<file path="config.mk">
export PLATFORM = ihp-sg13g2
export DESIGN_NAME = rs_sched_flat
export DESIGN_NICKNAME = d
export VERILOG_FILES = /design/src/rtl/rs_sched_pkg.sv /design/src/rtl/rs_sched_if.sv /design/src/rtl/rs_age_picker.sv /design/src/rtl/rs_sched.sv /design/src/flat_wrapper.sv
export SDC_FILE = /design/constraint.sdc
export NUM_CORES = 1
export LEC_CHECK = 0
export BUFFER_PORTS_ARGS = -buffer_cell sg13g2_buf_2
export CAP_MARGIN = 20
export CORE_ASPECT_RATIO = 0.5
export CORE_UTILIZATION = 47
export CTS_CLUSTER_SIZE = 4
export DETAILED_ROUTE_END_ITERATION = 10
export HOLD_SLACK_MARGIN = 0.06
export PLACE_DENSITY = 0.8
export SYNTH_ARGS = -nofsm -noshare
export SYNTH_HDL_FRONTEND = slang
export SYNTH_HIERARCHICAL = 1
export SYNTH_SLANG_ARGS = --single-unit
</file>
<file path="constraint.sdc">
create_clock -name clk -period 8.2 [get_ports clk]
set_clock_uncertainty 0.15 [all_clocks]
set_input_delay 0.82 -clock clk [delete_from_list [all_inputs] [get_ports clk]]
set_output_delay 0.82 -clock clk [all_outputs]
set_load 0.01 [all_outputs]
</file>
<file path="src/rtl/rs_sched_pkg.sv">
// Shared defaults and age arithmetic for the reservation-station scheduler.
package rs_sched_pkg;

    localparam int RS_DEPTH_DEF      = 8;
    localparam int MACHINE_WIDTH_DEF = 2;
    localparam int ISSUE_WIDTH_DEF   = 2;
    localparam int ROB_WIDTH_DEF     = 5;

    // Distance of a ROB tag from the head, modulo 2^age_w; smaller means older.
    function automatic logic [31:0] rel_age(input logic [31:0] age,
                                            input logic [31:0] head,
                                            input int          age_w);
        logic [31:0] mask;
        mask = (age_w >= 32) ? '1 : ((32'd1 << age_w) - 32'd1);
        return (age - head) & mask;
    endfunction

endpackage

</file>
<file path="src/rtl/rs_sched_if.sv">
// Status/control bundle between the reservation-station array and its scheduler.
interface rs_sched_if
    import rs_sched_pkg::*;
#(
    parameter int RS_DEPTH      = RS_DEPTH_DEF,
    parameter int MACHINE_WIDTH = MACHINE_WIDTH_DEF,
    parameter int ISSUE_WIDTH   = ISSUE_WIDTH_DEF,
    parameter int ROB_WIDTH     = ROB_WIDTH_DEF
);

    logic [RS_DEPTH-1:0]                      rs_avail;
    logic [RS_DEPTH-1:0]                      rs_issued;
    logic [ISSUE_WIDTH-1:0][RS_DEPTH-1:0]     rs_wake_up;
    logic [RS_DEPTH-1:0][ROB_WIDTH:0]         rs_age;
    logic [RS_DEPTH-1:0][MACHINE_WIDTH-1:0]   alloc_sel;
    logic [ISSUE_WIDTH-1:0][RS_DEPTH-1:0]     issue_sel;
    logic [ISSUE_WIDTH-1:0]                   issue_valid;
    logic [RS_DEPTH-1:0]                      rs_use_en;

    modport master (
        input  rs_avail, rs_issued, rs_wake_up, rs_age,
        output alloc_sel, issue_sel, issue_valid, rs_use_en
    );

    modport slave (
        output rs_avail, rs_issued, rs_wake_up, rs_age,
        input  alloc_sel, issue_sel, issue_valid, rs_use_en
    );

endinterface

</file>
<file path="src/rtl/rs_age_picker.sv">
// One-hot picker for a single issue port: oldest request when RS_SCHED_AGE_EN is
// defined, otherwise the lowest-index request (ages ignored, no comparators).
module rs_age_picker
    import rs_sched_pkg::*;
#(
    parameter int RS_DEPTH  = RS_DEPTH_DEF,
    parameter int ROB_WIDTH = ROB_WIDTH_DEF
) (
    input  logic [RS_DEPTH-1:0]              req,
    input  logic [RS_DEPTH-1:0][ROB_WIDTH:0] age,
    input  logic [ROB_WIDTH:0]               head,
    output logic [RS_DEPTH-1:0]              grant
);

`ifdef RS_SCHED_AGE_EN
    logic [ROB_WIDTH:0] best_age;
    logic [ROB_WIDTH:0] cur_age;
    logic               found;

    // Strict less-than keeps the earlier (lower-index) entry on a tie.
    always_comb begin
        grant    = '0;
        best_age = '0;
        cur_age  = '0;
        found    = 1'b0;
        for (int i = 0; i < RS_DEPTH; i++) begin
            if (req[i]) begin
                cur_age = (ROB_WIDTH+1)'(rel_age(32'(age[i]), 32'(head), ROB_WIDTH + 1));
                if (!found || cur_age < best_age) begin
                    found    = 1'b1;
                    best_age = cur_age;
                    grant    = '0;
                    grant[i] = 1'b1;
                end
            end
        end
    end
`else
    logic unused_age;

    assign grant      = req & (~req + 1'b1);
    assign unused_age = ^{age, head};
`endif

endmodule

</file>
<file path="src/rtl/rs_sched.sv">
// Reservation-station scheduler: round-robin allocation and per-port issue select
// with a one-cycle grant register. RS_SCHED_AGE_EN selects oldest-first issue.
module rs_sched
    import rs_sched_pkg::*;
#(
    parameter int RS_DEPTH      = RS_DEPTH_DEF,
    parameter int MACHINE_WIDTH = MACHINE_WIDTH_DEF,
    parameter int ISSUE_WIDTH   = ISSUE_WIDTH_DEF,
    parameter int ROB_WIDTH     = ROB_WIDTH_DEF
) (
    input  logic                     clk,
    input  logic                     rst_n,
    input  logic                     pipe_flush,
    input  logic [MACHINE_WIDTH-1:0] dispatch_valid,
    input  logic [ROB_WIDTH:0]       rob_head,
    input  logic [ISSUE_WIDTH-1:0]   fu_ready,
    output logic                     dispatch_stall,
    rs_sched_if.master               bus
);

    localparam int PTR_W = (RS_DEPTH > 1) ? $clog2(RS_DEPTH) : 1;

    logic [PTR_W-1:0]                        alloc_ptr;
    logic [PTR_W-1:0]                        alloc_ptr_nxt;
    logic [RS_DEPTH-1:0]                     alloc_mask;
    logic [RS_DEPTH-1:0][MACHINE_WIDTH-1:0]  alloc_sel_c;
    logic                                    stall_nxt;
    logic [PTR_W:0]                          scan_sum;
    logic [PTR_W-1:0]                        scan_idx;
    int                                      nfree;
    int                                      slot_rank;

    logic [ISSUE_WIDTH-1:0][RS_DEPTH-1:0]    cand;
    logic [ISSUE_WIDTH-1:0][RS_DEPTH-1:0]    excl;
    logic [ISSUE_WIDTH-1:0][RS_DEPTH-1:0]    req;
    logic [ISSUE_WIDTH-1:0][RS_DEPTH-1:0]    grant;
    logic [ISSUE_WIDTH-1:0]                  grant_vld;
    logic [RS_DEPTH-1:0]                     grant_any;

    logic [ISSUE_WIDTH-1:0][RS_DEPTH-1:0]    issue_sel_p1;
    logic [ISSUE_WIDTH-1:0]                  vld_p1;
    logic [RS_DEPTH-1:0]                     pend_mask;

    // Stage 0: allocation. The n-th free entry in scan order pairs with the n-th valid slot.
    always_comb begin
        alloc_sel_c   = '0;
        alloc_mask    = '0;
        alloc_ptr_nxt = alloc_ptr;
        scan_sum      = '0;
        scan_idx      = '0;
        nfree         = 0;
        slot_rank     = 0;
        if (!dispatch_stall) begin
            for (int off = 0; off < RS_DEPTH; off++) begin
                scan_sum = {1'b0, alloc_ptr} + (PTR_W+1)'(off);
                if (scan_sum >= (PTR_W+1)'(RS_DEPTH))
                    scan_sum = scan_sum - (PTR_W+1)'(RS_DEPTH);
                scan_idx = scan_sum[PTR_W-1:0];
                if (bus.rs_avail[scan_idx]) begin
                    slot_rank = 0;
                    for (int k = 0; k < MACHINE_WIDTH; k++) begin
                        if (dispatch_valid[k]) begin
                            if (slot_rank == nfree) begin
                                alloc_sel_c[scan_idx][k] = 1'b1;
                                alloc_mask[scan_idx]     = 1'b1;
                                alloc_ptr_nxt = (scan_idx == PTR_W'(RS_DEPTH - 1)) ?
                                                '0 : scan_idx + 1'b1;
                            end
                            slot_rank++;
                        end
                    end
                    nfree++;
                end
            end
        end
    end

    // Conservative: a full group must still fit in whatever stays free after this cycle.
    assign stall_nxt     = ($countones(bus.rs_avail & ~alloc_mask) < MACHINE_WIDTH);
    assign bus.alloc_sel = alloc_sel_c;

    // Stage 0: issue select, port 0 first; later ports skip earlier winners.
    for (genvar p = 0; p < ISSUE_WIDTH; p++) begin : g_port
        if (p == 0) begin : g_first
            assign excl[p] = '0;
        end else begin : g_rest
            assign excl[p] = excl[p-1] | grant[p-1];
        end

        assign cand[p] = bus.rs_wake_up[p] & ~bus.rs_issued & ~bus.rs_avail & ~pend_mask;
        assign req[p]  = fu_ready[p] ? (cand[p] & ~excl[p]) : '0;

        rs_age_picker #(
            .RS_DEPTH  (RS_DEPTH),
            .ROB_WIDTH (ROB_WIDTH)
        ) u_picker (
            .req   (req[p]),
            .age   (bus.rs_age),
            .head  (rob_head),
            .grant (grant[p])
        );

        assign grant_vld[p] = |grant[p];
    end

    always_comb begin
        grant_any = '0;
        for (int p = 0; p < ISSUE_WIDTH; p++)
            grant_any |= grant[p];
    end

    // Stage 1: registered grants. pend_mask doubles as rs_use_en and hides the
    // granted entries until the array reports them issued.
    always_ff @(posedge clk or negedge rst_n) begin
        if (!rst_n) begin
            alloc_ptr      <= '0;
            dispatch_stall <= 1'b0;
            issue_sel_p1   <= '0;
            vld_p1         <= '0;
            pend_mask      <= '0;
        end else if (pipe_flush) begin
            alloc_ptr      <= '0;
            dispatch_stall <= 1'b0;
            issue_sel_p1   <= '0;
            vld_p1         <= '0;
            pend_mask      <= '0;
        end else begin
            alloc_ptr      <= alloc_ptr_nxt;
            dispatch_stall <= stall_nxt;
            issue_sel_p1   <= grant;
            vld_p1         <= grant_vld;
            pend_mask      <= grant_any;
        end
    end

    assign bus.issue_sel   = issue_sel_p1;
    assign bus.issue_valid = vld_p1;
    assign bus.rs_use_en   = pend_mask;

endmodule
</file>
<file path="src/flat_wrapper.sv">
// flat-port wrapper written by rule: the top's interface ports become plain ports
module rs_sched_flat import rs_sched_pkg::*;
#(
    parameter int RS_DEPTH      = RS_DEPTH_DEF,
    parameter int MACHINE_WIDTH = MACHINE_WIDTH_DEF,
    parameter int ISSUE_WIDTH   = ISSUE_WIDTH_DEF,
    parameter int ROB_WIDTH     = ROB_WIDTH_DEF
)
  (clk, rst_n, pipe_flush, dispatch_valid, rob_head, fu_ready, dispatch_stall, bus_rs_avail, bus_rs_issued, bus_rs_wake_up, bus_rs_age, bus_alloc_sel, bus_issue_sel, bus_issue_valid, bus_rs_use_en);
  rs_sched_if #(.RS_DEPTH(RS_DEPTH), .MACHINE_WIDTH(MACHINE_WIDTH), .ISSUE_WIDTH(ISSUE_WIDTH), .ROB_WIDTH(ROB_WIDTH)) bus_i ();
  input  logic clk;
  input  logic rst_n;
  input  logic pipe_flush;
  input  logic [MACHINE_WIDTH-1:0] dispatch_valid;
  input  logic [ROB_WIDTH:0] rob_head;
  input  logic [ISSUE_WIDTH-1:0] fu_ready;
  output logic dispatch_stall;
  input wire logic [$bits(bus_i.rs_avail)-1:0] bus_rs_avail;
  input wire logic [$bits(bus_i.rs_issued)-1:0] bus_rs_issued;
  input wire logic [$bits(bus_i.rs_wake_up)-1:0] bus_rs_wake_up;
  input wire logic [$bits(bus_i.rs_age)-1:0] bus_rs_age;
  output wire logic [$bits(bus_i.alloc_sel)-1:0] bus_alloc_sel;
  output wire logic [$bits(bus_i.issue_sel)-1:0] bus_issue_sel;
  output wire logic [$bits(bus_i.issue_valid)-1:0] bus_issue_valid;
  output wire logic [$bits(bus_i.rs_use_en)-1:0] bus_rs_use_en;
  assign bus_i.rs_avail = bus_rs_avail;
  assign bus_i.rs_issued = bus_rs_issued;
  assign bus_i.rs_wake_up = bus_rs_wake_up;
  assign bus_i.rs_age = bus_rs_age;
  assign bus_alloc_sel = bus_i.alloc_sel;
  assign bus_issue_sel = bus_i.issue_sel;
  assign bus_issue_valid = bus_i.issue_valid;
  assign bus_rs_use_en = bus_i.rs_use_en;
  rs_sched #(.RS_DEPTH(RS_DEPTH), .MACHINE_WIDTH(MACHINE_WIDTH), .ISSUE_WIDTH(ISSUE_WIDTH), .ROB_WIDTH(ROB_WIDTH)) u_core (.clk(clk), .rst_n(rst_n), .pipe_flush(pipe_flush), .dispatch_valid(dispatch_valid), .rob_head(rob_head), .fu_ready(fu_ready), .dispatch_stall(dispatch_stall), .bus(bus_i));
endmodule
</file>
==> key figures, run 1 <==
Timing
  • Worst slew margin: approximately 75%
  • Achievable frequency: 214 MHz
  • Hold_ws: 0.234 ns
  • Fin. max-slew vios: 0
  • Period minus WS final: around 4.7 ns
  • Final hold viol count: 0
  • RSZ-0062 raised after global routing: false
  • Worst Tran Pin Value: 0.635 ns
  • Final Cycle Share: 57.0%
  • Max-fanout violation count: 0
  • Setup TNS: 0 ns
  • Setup violations, final: 0

Run status
  • Status: complete, no violations

Min path
  • Worst hold endpoint: u_core/alloc_ptr[1]$_DFFE_PN0P_
  • Worst Hold Path Cells: 2
  • Hold Path Class: register to register
  • Worst min-delay path startpoint: u_core/alloc_ptr[1]$_DFFE_PN0P_

Drt
  • Top layer in use: Metal5
  • Vias: 7439
  • Wire length on Metal2: 11.5 mm
  • Metal3 WL: 14.7 mm
  • Drt wl/cell: 32.1 um
  • Post-DRT Antenna Nets: 0
  • Residual DRC: 0
  • Iter 0 DRT Violations: 948
  • 1st-pass router iterations: 5
  • Via density: 7.74
  • Post-Route WL: 30.8 mm
  • Metal4 Wirelength: 4.03 mm

GRT
  • Tot GR Track Use: between 10% and 20%
  • Pin count of the biggest net entering global routing: 9
  • Grt ovf: 0
  • First-pass GRT wire length: around 47 mm
  • Initial antenna violation count: 0
  • Vias in the first global route: 6994

Logic synthesis
  • Cell Area, Synth: 0.00991 sq mm
  • Most common flop cell mapped by yosys: dfrbpq_1
  • Synth warnings: 6
  • Post-synth top area share: 14.8%
  • Post-synth top cells: nor2_1 (91), nand2_1 (84), buf_1 (72), a21oi_1 (69), o21ai_1 (66)
  • #FFs+latches synth: 30
  • Avg Inst Size Synth: approximately 11 sq um
  • Cell taking the most area after synthesis: dfrbpq_1
  • Top-count cell post-synth: nor2_1
  • Post-synthesis sequential area ratio: 14.8%
  • Distinct cells, synth: 34
  • Largest cells by area after synthesis: dfrbpq_1 (15%), nor2_1 (6.7%), a21oi_1 (6.3%)
  • Cells after Synth: 883
  • Post-Syn Nets: 976

Pwr
  • PwrDens: between 100 and 150 mW/mm^2
  • Leakage: 629 nW
  • Maximum VDD drop: 0.00504 V

Clock network
  • H-tree level count: 3
  • Post-CTS setup buffer count: 0
  • Clock root cell: buf_8
  • Worst-Skew Late Latency: 0.17 ns
  • Clk pin slew, worst setup/hold paths: 0.02 ns
  • CTS tree: built
  • Clock Path Buffers: 2
  • Post-CTS Hold Buffers: 0
  • Post-CTS resize count: 0
  • Total CTS buffers: 9
  • CTS sink count: 30

Critical path
  • CP endpoint kind: output pin
  • Worst flop-to-flop path endpoint: u_core/dispatch_stall$_DFF_PN0_
  • Crit. Startpoint: bus_rs_avail[1]
  • Reg-to-reg startpoint: u_core/alloc_ptr[1]$_DFFE_PN0P_
  • R2R depth: 17
  • Crit-path slowest cell: a221oi_1
  • WS Path Type: input port to output pin
  • Critical Path Source Type: input port
  • Crit-path cells: buf_2 > buf_1 > mux2_1 > mux2_1 > a221oi_1 > buf_1 > xnor2_1 > xnor2_1 > xnor2_1 > a22oi_1 > nor2_2 > a22oi_1 > nand4_1 > a22oi_1 > nor2_1 > buf_2
  • R2r setup slk: 4.09 ns
  • CP top delay family: compound AO/OA/AOI/OAI gates
  • Critical path arrival: about 3.7 ns
  • Slowest stage delay, CP: 0.44 ns
  • Critical Path Stages: 16
  • Buf/Inv on CP: 4
  • Worst EP required: 7.23 ns
  • CP Max Fanout: 8

Final layout
  • Final nets: 1054
  • Synth-to-layout area growth: 6.96%
  • Non-Filler Instances: 961
  • Fill count: 1246
  • Post-route cell area: 0.0106 sq mm
  • N_diodes: 0
  • Share of cells above drive strength 1: 11.3%

Flow run
  • Max-cap viol count: 0

Floorplan
  • Initial Util: 49.2%
  • Die area: 0.0331 sq mm
  • Num tapcells: 0
  • Die H: 138 um
  • I/O Pins: 136
  • Site Rows: 26
  • Core Footprint: 0.0201 sq mm
  • Die width: between 200 and 250 um

Placement
  • PortBufs: 81
  • DP Area: 0.0104 sq mm
  • DP HPWL: ~25 mm
  • Placer Congestion: between 0.6 and 0.7
  • Placed Cells: 950
routing by layer:
| metal | global-route usage (%) | vias to the layer above |
|---|---|---|
| Metal5 | 0.0731 | - |
| Metal4 | 1.32 | 73 |
| Metal3 | 20.5 | 684 |
| Metal2 | 26.6 | 3347 |
| Metal1 | - | 3335 |
worst register-to-register path: stages, from the launching register on:
cell and delay, ns:
dfrbpq_1 0.23, buf_1 0.17, buf_1 0.19, nor2b_1 0.36, nand3_1 0.33, nand4_1 0.27, buf_1 0.26, buf_1 0.22
nand2_1 0.13, a21o_1 0.19, a221oi_1 0.53, or2_1 0.28, a221oi_1 0.10, o21ai_1 0.08, a221oi_1 0.07, a21oi_1 0.13
nand3b_1 0.10, a221oi_1 0.16
placed cells by master, fill, tap and decap left out, types with 5 or more instances in the layout:
master,instances
nand2b_1,17
and4_1,16
a221oi_1,33
nor2_1,91
nand4_1,20
and2_1,25
nand3b_1,7
nor4_2,5
a22oi_1,53
nor3_2,5
nor4_1,22
o21ai_1,66
mux2_1,25
nand2_1,84
nor2b_1,27
buf_8,9
a21oi_1,69
dfrbpq_1,30
buf_2,81
nand3_1,35
xnor2_1,14
inv_1,38
nor3_1,32
and3_1,14
buf_1,94
or2_1,18
a21o_1,13
mux4_1,6
worst max-delay path by stage:
stage	endpoint	slack (ns)
floorplan	bus_alloc_sel[7]	4.69
global placement	bus_alloc_sel[7]	3.68
detailed placement	bus_alloc_sel[1]	3.65
CTS	bus_alloc_sel[1]	3.64
global route	bus_alloc_sel[1]	3.34
finish	bus_alloc_sel[1]	3.53
kinds of logic (layout without fill, tap and decap cells):
family / after synthesis / in the layout / synth area share [%]
buffers and inverters: 146 / 224 / 11.7
AOI/OAI and AO/OA: 234 / 234 / 24.7
muxes: 32 / 32 / 7.09
xor gates and xnor gates: 14 / 14 / 2.05
and+or+nand+nor: 427 / 427 / 39.6
DFF: 30 / 30 / 14.8
state kept, by name, summed over array words and instances (netlist names):
| name | flops |
|---|---|
| u_core/alloc_ptr | 3 |
| u_core/bus.issue_sel | 16 |
| u_core/bus.issue_valid | 2 |
| u_core/bus.rs_use_en | 8 |
| u_core/dispatch_stall | 1 |
per-stage QoR:
stage	total power [mW]	utilization [%]	setup WS, ns
finish	1.35	52.6	3.53
global route	1.43	52.6	3.34
CTS	1.31	52.6	3.64
detailed placement	1.18	51.5	3.65
global placement	1.17	51.5	3.68
floorplan	0.980	-	4.69
layout make-up:
cell class	count	area, sq um	area share [%]
Timing Repair Buffer	175	1420	13.4
Multi-Input combinational cell	707	7280	68.7
Clock inverter	2	10.9	0.103
Inverter	38	210	1.99
Clock buffer	9	212	2.00
Sequential cell	30	1470	13.9
report_power, final:
part	internal, mW	switching, mW	total [mW]
registers	0.213	0.00644	0.219
logic	0.335	0.675	1.01
clock network	0.0809	0.0403	0.122
total	0.628	0.722	1.35
No activity file was read; power rests on OpenSTA's default activity.
==> run 2, diff against run 1 <==
Settings changed: PLACE_DENSITY 0.8 to 0.83.
Clock period 8.2 ns to 4.2 ns, I/O delays scaled along.
==> key figures, run 2 (synthesized netlist as in run 1, its figures left out) <==
Final layout
  • Share of cells above drive strength 1: 11.3% (-0.070 points)
  • Final nets: 1060 (+0.57%)
  • Post-route cell area: 0.0106 sq mm (+0.41%)
  • Commonest non-fill, non-tap cells in the layout: buf_1 (100), nor2_1 (91), nand2_1 (84)
  • N_diodes: 0 (unchanged)
  • Largest register FFs: 16 (unchanged)
  • Synth-to-layout area growth: 7.40%
  • Final Util: 52.8% (+0.22 points)
  • Commonest non-fill, non-tap cell in the layout: buf_1

Critical path
  • Critical path arrival: 3.40 ns (-0.30 ns)
  • R2r setup slk: 0.38 ns (-3.71 ns)
  • Worst EP required: 3.63 ns (-3.60 ns)
  • Reg-to-reg startpoint: u_core/alloc_ptr[1]$_DFFE_PN0P_
  • CP Max Fanout: 8 (unchanged)
  • Worst flop-to-flop path endpoint: u_core/dispatch_stall$_DFF_PN0_
  • Critical Path Source Type: register
  • CP endpoint kind: output pin
  • R2R depth: 14 (-3)
  • WS Path Type: register to output pin

Timing
  • Period minus WS final: 3.97 ns
  • Max-fanout violation count: 0 (unchanged)
  • Final Cycle Share: 94.4%
  • Fin. max-slew vios: 0 (unchanged)
  • Final hold viol count: 0 (unchanged)
  • Setup TNS: 0 ns (unchanged)
  • Achievable frequency: around 250 MHz
  • Worst slew margin: 76.2% (+1.5 points)
  • Setup violations, final: 0 (unchanged)
  • RSZ-0062 raised after global routing: false
  • Worst Tran Pin Value: 0.597 ns (-0.0383 ns)

Drt
  • Post-DRT Antenna Nets: 0 (unchanged)
  • Residual DRC: 0 (unchanged)
  • Via density: 7.83 (+1.1%)
  • Drt wl/cell: 32.1 um (about the same)
  • Iter 0 DRT Violations: 1004 (+5.9%)
  • 1st-pass router iterations: 5 (unchanged)
  • Post-Route WL: 31.0 mm (+0.69%)
  • Vias: 7569 (+1.7%)

Min path
  • Hold Path Class: register to register
  • Worst min-delay path startpoint: u_core/dispatch_stall$_DFF_PN0_
  • Worst Hold Path Cells: 3 (+1)
  • Worst hold endpoint: u_core/alloc_ptr[2]$_DFFE_PN0P_

GRT
  • Metal3 Resource Use GR: 20.4% (-0.082 points)
  • First-pass GRT wire length: 48.5 mm (+3.1%)
  • Grt ovf: 0 (unchanged)
  • Vias in the first global route: 7232 (+3.4%)
  • Tot GR Track Use: 12.3% (+0.32 points)
  • Initial antenna violation count: 0 (unchanged)
  • GR Util Metal2: 27.3% (+0.75 points)
  • Pin count of the biggest net entering global routing: 9 (unchanged)
  • Metal4 GRT Util: 1.73% (+0.41 points)
  • Busiest grt layer: Metal2

Floorplan
  • Initial Util: 49.2% (unchanged)
  • Site Rows: 26 (unchanged)
  • Num tapcells: 0 (unchanged)
  • Core Footprint: 0.0201 sq mm (unchanged)
  • Die area: 0.0331 sq mm (unchanged)
  • Die H: 138 um (unchanged)
  • I/O Pins: 136 (unchanged)
  • Die width: 240 um (unchanged)

Clock network
  • Total CTS buffers: 9 (unchanged)
  • CTS sink count: 30 (unchanged)
  • Clk pin slew, worst setup/hold paths: 0.02 ns (about the same)
  • Worst-Skew Late Latency: 0.17 ns (about the same)
  • Post-CTS Hold Buffers: 0 (unchanged)
  • Clock Path Buffers: 2 (unchanged)
  • Post-CTS setup buffer count: 0 (unchanged)
  • Clock root cell: buf_8
  • CTS tree: built
  • Post-CTS resize count: 0 (unchanged)
  • H-tree level count: 3 (unchanged)

Flow run
  • Max-cap viol count: 0 (unchanged)

Run status
  • Status: complete, no violations

Placement
  • Placer Congestion: 0.674 (+3.0%)
  • PortBufs: 81 (unchanged)
  • DP Area: 0.0104 sq mm (+0.42%)
  • DP HPWL: 25.3 mm (+1.1%)

Pwr
  • Tot Pwr: 2.66 mW (+97%)
  • Leakage: 639 nW (+1.6%)
  • Maximum VDD drop: 0.00880 V (+75%)
  • PwrDens: 250 mW/mm^2 (+96%)
==> run 2: layout make-up <==
type	instances	area (sq um)
inverters	38	210
multi-input cells	707	7280
clock inverters	2	10.9
fillers	1202	9500
flip-flops and latches	30	1470
repair buffers	181	1460
clock buffers	9	212
==> run 2: stage by stage <==
stage,setup slack (ns),hold slack [ns],instances
floorplan,1.44,0.339,883
global placement,0.629,0.290,956
detailed placement,0.563,0.303,956
CTS,0.398,0.310,967
global route,0.0282,0.320,967
finish,0.235,0.309,967
==> run 2: per-layer routing <==
layer   vias to the layer above  routed length [um]
Metal3                      741               14100
Metal1                     3355                   -
Metal2                     3374               11700
Metal5                        -                 748
Metal4                       99                4500
==> run 2: worst max-delay path by stage <==
stage,from,end,slack [ns],depth (start not counted)
finish,u_core/alloc_ptr[1]$_DFFE_PN0P_,bus_alloc_sel[3],0.23,13
global route,u_core/alloc_ptr[1]$_DFFE_PN0P_,bus_alloc_sel[7],0.03,13
CTS,u_core/alloc_ptr[1]$_DFFE_PN0P_,bus_alloc_sel[3],0.40,13
detailed placement,u_core/alloc_ptr[1]$_DFFE_PN0P_,u_core/dispatch_stall$_DFF_PN0_,0.56,14
global placement,bus_rs_avail[0],u_core/dispatch_stall$_DFF_PN0_,0.63,17
floorplan,bus_rs_avail[0],u_core/dispatch_stall$_DFF_PN0_,1.44,16
==> run 2: power by group <==
part | total, mW | switching (mW) | internal [mW]
combinational | 1.99 | 1.33 | 0.661
clock | 0.238 | 0.0790 | 0.158
sequential | 0.429 | 0.0135 | 0.415
total | 2.66 | 1.42 | 1.23
==> run 2: critical path, stage by stage (launching register included) <==
cell      delay [ns]
dfrbpq_1        0.28
buf_1           0.21
mux2_1          0.29
a22oi_1         0.18
nand4_1         0.46
nor2_2          0.32
a21oi_1         0.14
o21ai_1         0.35
nand2_1         0.29
nor3_2          0.29
a22oi_1         0.12
o21ai_1         0.06
nor2b_1         0.13
buf_2           0.12
==> run 3, diff against run 2 <==
--- a/constraint.sdc
+++ b/constraint.sdc
@@ -3,3 +3,3 @@
 set_input_delay 0.42 -clock clk [delete_from_list [all_inputs] [get_ports clk]]
 set_output_delay 0.42 -clock clk [all_outputs]
-set_load 0.01 [all_outputs]
+set_load 0.1 [all_outputs]
==> key figures, run 3 (synthesized netlist as in run 1, its figures left out) <==
Critical path
  • Critical Path Source Type: register
  • CP endpoint kind: output pin
  • Critical path arrival: 3.32 ns (-0.08 ns)
  • Worst EP required: 3.63 ns (about the same)
  • WS Path Type: register to output pin
  • CP Max Fanout: 8 (unchanged)

Clock network
  • Worst-Skew Late Latency: 0.17 ns (about the same)
  • H-tree level count: 3 (unchanged)
  • Clock root cell: buf_8
  • CTS sink count: 30 (unchanged)
  • Clk pin slew, worst setup/hold paths: 0.03 ns (about the same)
  • Clock Path Buffers: 2 (unchanged)
  • Post-CTS setup buffer count: 0 (unchanged)
  • Post-CTS resize count: 0 (unchanged)
  • Post-CTS Hold Buffers: 0 (unchanged)
  • CTS tree: built
  • Total CTS buffers: 9 (unchanged)

Final layout
  • N_diodes: 0 (unchanged)
  • Share of cells above drive strength 1: 11.3% (unchanged)
  • Synth-to-layout area growth: 7.40% (unchanged)
  • Final nets: 1060 (unchanged)
  • Non-Filler Instances: 967 (unchanged)
  • Commonest non-fill, non-tap cells in the layout: buf_1 (100), nor2_1 (91), nand2_1 (84)
  • Largest register FFs: 16 (unchanged)
  • Commonest non-fill, non-tap cell in the layout: buf_1

Floorplan
  • Site Rows: 26 (unchanged)
  • Initial Util: 49.2% (unchanged)
  • I/O Pins: 136 (unchanged)
  • Num tapcells: 0 (unchanged)
  • Die H: 138 um (unchanged)
  • Die width: 240 um (unchanged)
  • Core Footprint: 0.0201 sq mm (unchanged)
  • Die area: 0.0331 sq mm (unchanged)

Drt
  • Via density: 7.80 (-0.36%)
  • Post-Route WL: 30.9 mm (-0.57%)
  • Iter 0 DRT Violations: 1180 (+18%)
  • 1st-pass router iterations: 5 (unchanged)
  • Post-DRT Antenna Nets: 0 (unchanged)
  • Residual DRC: 0 (unchanged)
  • Drt wl/cell: 31.9 um (-0.57%)
  • Vias: 7542 (-0.36%)

GRT
  • Tot GR Track Use: 12.0% (-0.29 points)
  • Grt ovf: 0 (unchanged)
  • Pin count of the biggest net entering global routing: 9 (unchanged)
  • Metal3 Resource Use GR: 20.3% (-0.092 points)
  • GR Util Metal2: 27.1% (-0.26 points)
  • Vias in the first global route: 6999 (-3.2%)
  • Metal4 GRT Util: 1.30% (-0.44 points)
  • Initial antenna violation count: 0 (unchanged)
  • Busiest grt layer: Metal2
  • First-pass GRT wire length: 47.3 mm (-2.6%)

Timing
  • RSZ-0062 raised after global routing: false
  • Worst Tran Pin Value: 0.560 ns (-0.0371 ns)
  • Fin. max-slew vios: 0 (unchanged)
  • Setup TNS: 0 ns (unchanged)
  • Achievable frequency: 257 MHz (+2.1%)
  • Final Cycle Share: 92.5% (-1.9 points)
  • Worst slew margin: 77.7% (+1.5 points)
  • Period minus WS final: 3.89 ns (-0.0801 ns)
  • Max-fanout violation count: 0 (unchanged)
  • Setup violations, final: 0 (unchanged)
  • Final hold viol count: 0 (unchanged)

Pwr
  • PwrDens: 261 mW/mm^2 (+4.3%)
  • Maximum VDD drop: 0.00730 V (-17%)
  • Leakage: 639 nW (about the same)

Placement
  • DP HPWL: 25.0 mm (-1.3%)
  • Placed Cells: 956 (unchanged)
  • Placer Congestion: 0.650 (-3.6%)
  • PortBufs: 81 (unchanged)

Min path
  • Hold Path Class: input port to asynchronous set/reset pin

Run status
  • Status: complete, no violations

Flow run
  • Max-cap viol count: 0 (unchanged)
run 3: cell counts in the layout (fill, tap and decap cells not counted):
No cell type changed its count.
run 3: layer usage:
metal	vias to the layer above	wire length, um
Metal4	89	4450
Metal3	780	14300
Metal5	-	494
Metal1	3352	-
Metal2	3321	11700
run 3: final cells by class:
| type | instances | area [sq um] |
|---|---|---|
| inverters | 38 | 210 |
| fillers | 1212 | 9500 |
| multi-input cells | 707 | 7280 |
| clock inverters | 2 | 10.9 |
| flip-flops and latches | 30 | 1470 |
| clock buffers | 9 | 212 |
| repair buffers | 181 | 1460 |
run 3: stage by stage:
| step | area (sq um) | power, mW | hold WS (ns) | worst slack, ns | util (%) |
|---|---|---|---|---|---|
| after floorplan | 9910 | 2.03 | 0.367 | 0.979 | - |
| after global placement | 10400 | 2.41 | 0.309 | 0.638 | 51.7 |
| after detailed placement | 10400 | 2.45 | 0.328 | 0.582 | 51.7 |
| after CTS | 10600 | 2.69 | 0.274 | 0.457 | 52.8 |
| after global routing | 10600 | 2.93 | 0.267 | 0.0710 | 52.8 |
| final | 10600 | 2.77 | 0.279 | 0.315 | 52.8 |
run 3: power by group:
part	total, mW	internal [mW]	switching (mW)
Sequential	0.431	0.415	0.0158
Clock	0.240	0.158	0.0812
Combinational	2.10	0.663	1.44
run 3: path summary, 6_finish.rpt:
check / startpoint / endpoint / slack (ns) / depth (start not counted)
setup / recovery: u_core/alloc_ptr[2]$_DFFE_PN0P_ / bus_alloc_sel[3] / 0.31 / 13
hold / removal: rst_n / u_core/bus.issue_sel[6]$_DFF_PN0_ / 0.28 / 1
setup reg to reg: u_core/alloc_ptr[2]$_DFFE_PN0P_ / u_core/dispatch_stall$_DFF_PN0_ / 0.56 / 15
hold reg to reg: u_core/dispatch_stall$_DFF_PN0_ / u_core/alloc_ptr[2]$_DFFE_PN0P_ / 0.33 / 3
max in group asynchronous: rst_n / u_core/bus.rs_use_en[2]$_DFF_PN0_ / 2.80 / 4
min in group clk: pipe_flush / u_core/dispatch_stall$_DFF_PN0_ / 0.33 / 4
run 3: worst max-delay path, stage by stage, from the launching register on:
cell      delay [ns]
dfrbpq_1        0.23
buf_1           0.20
nor2b_1         0.36
nand3_1         0.35
and4_1          0.26
xnor2_1         0.34
xnor2_1         0.17
xnor2_1         0.12
a22oi_1         0.27
nor3_2          0.27
a22oi_1         0.11
o21ai_1         0.06
nor2b_1         0.14
buf_2           0.25
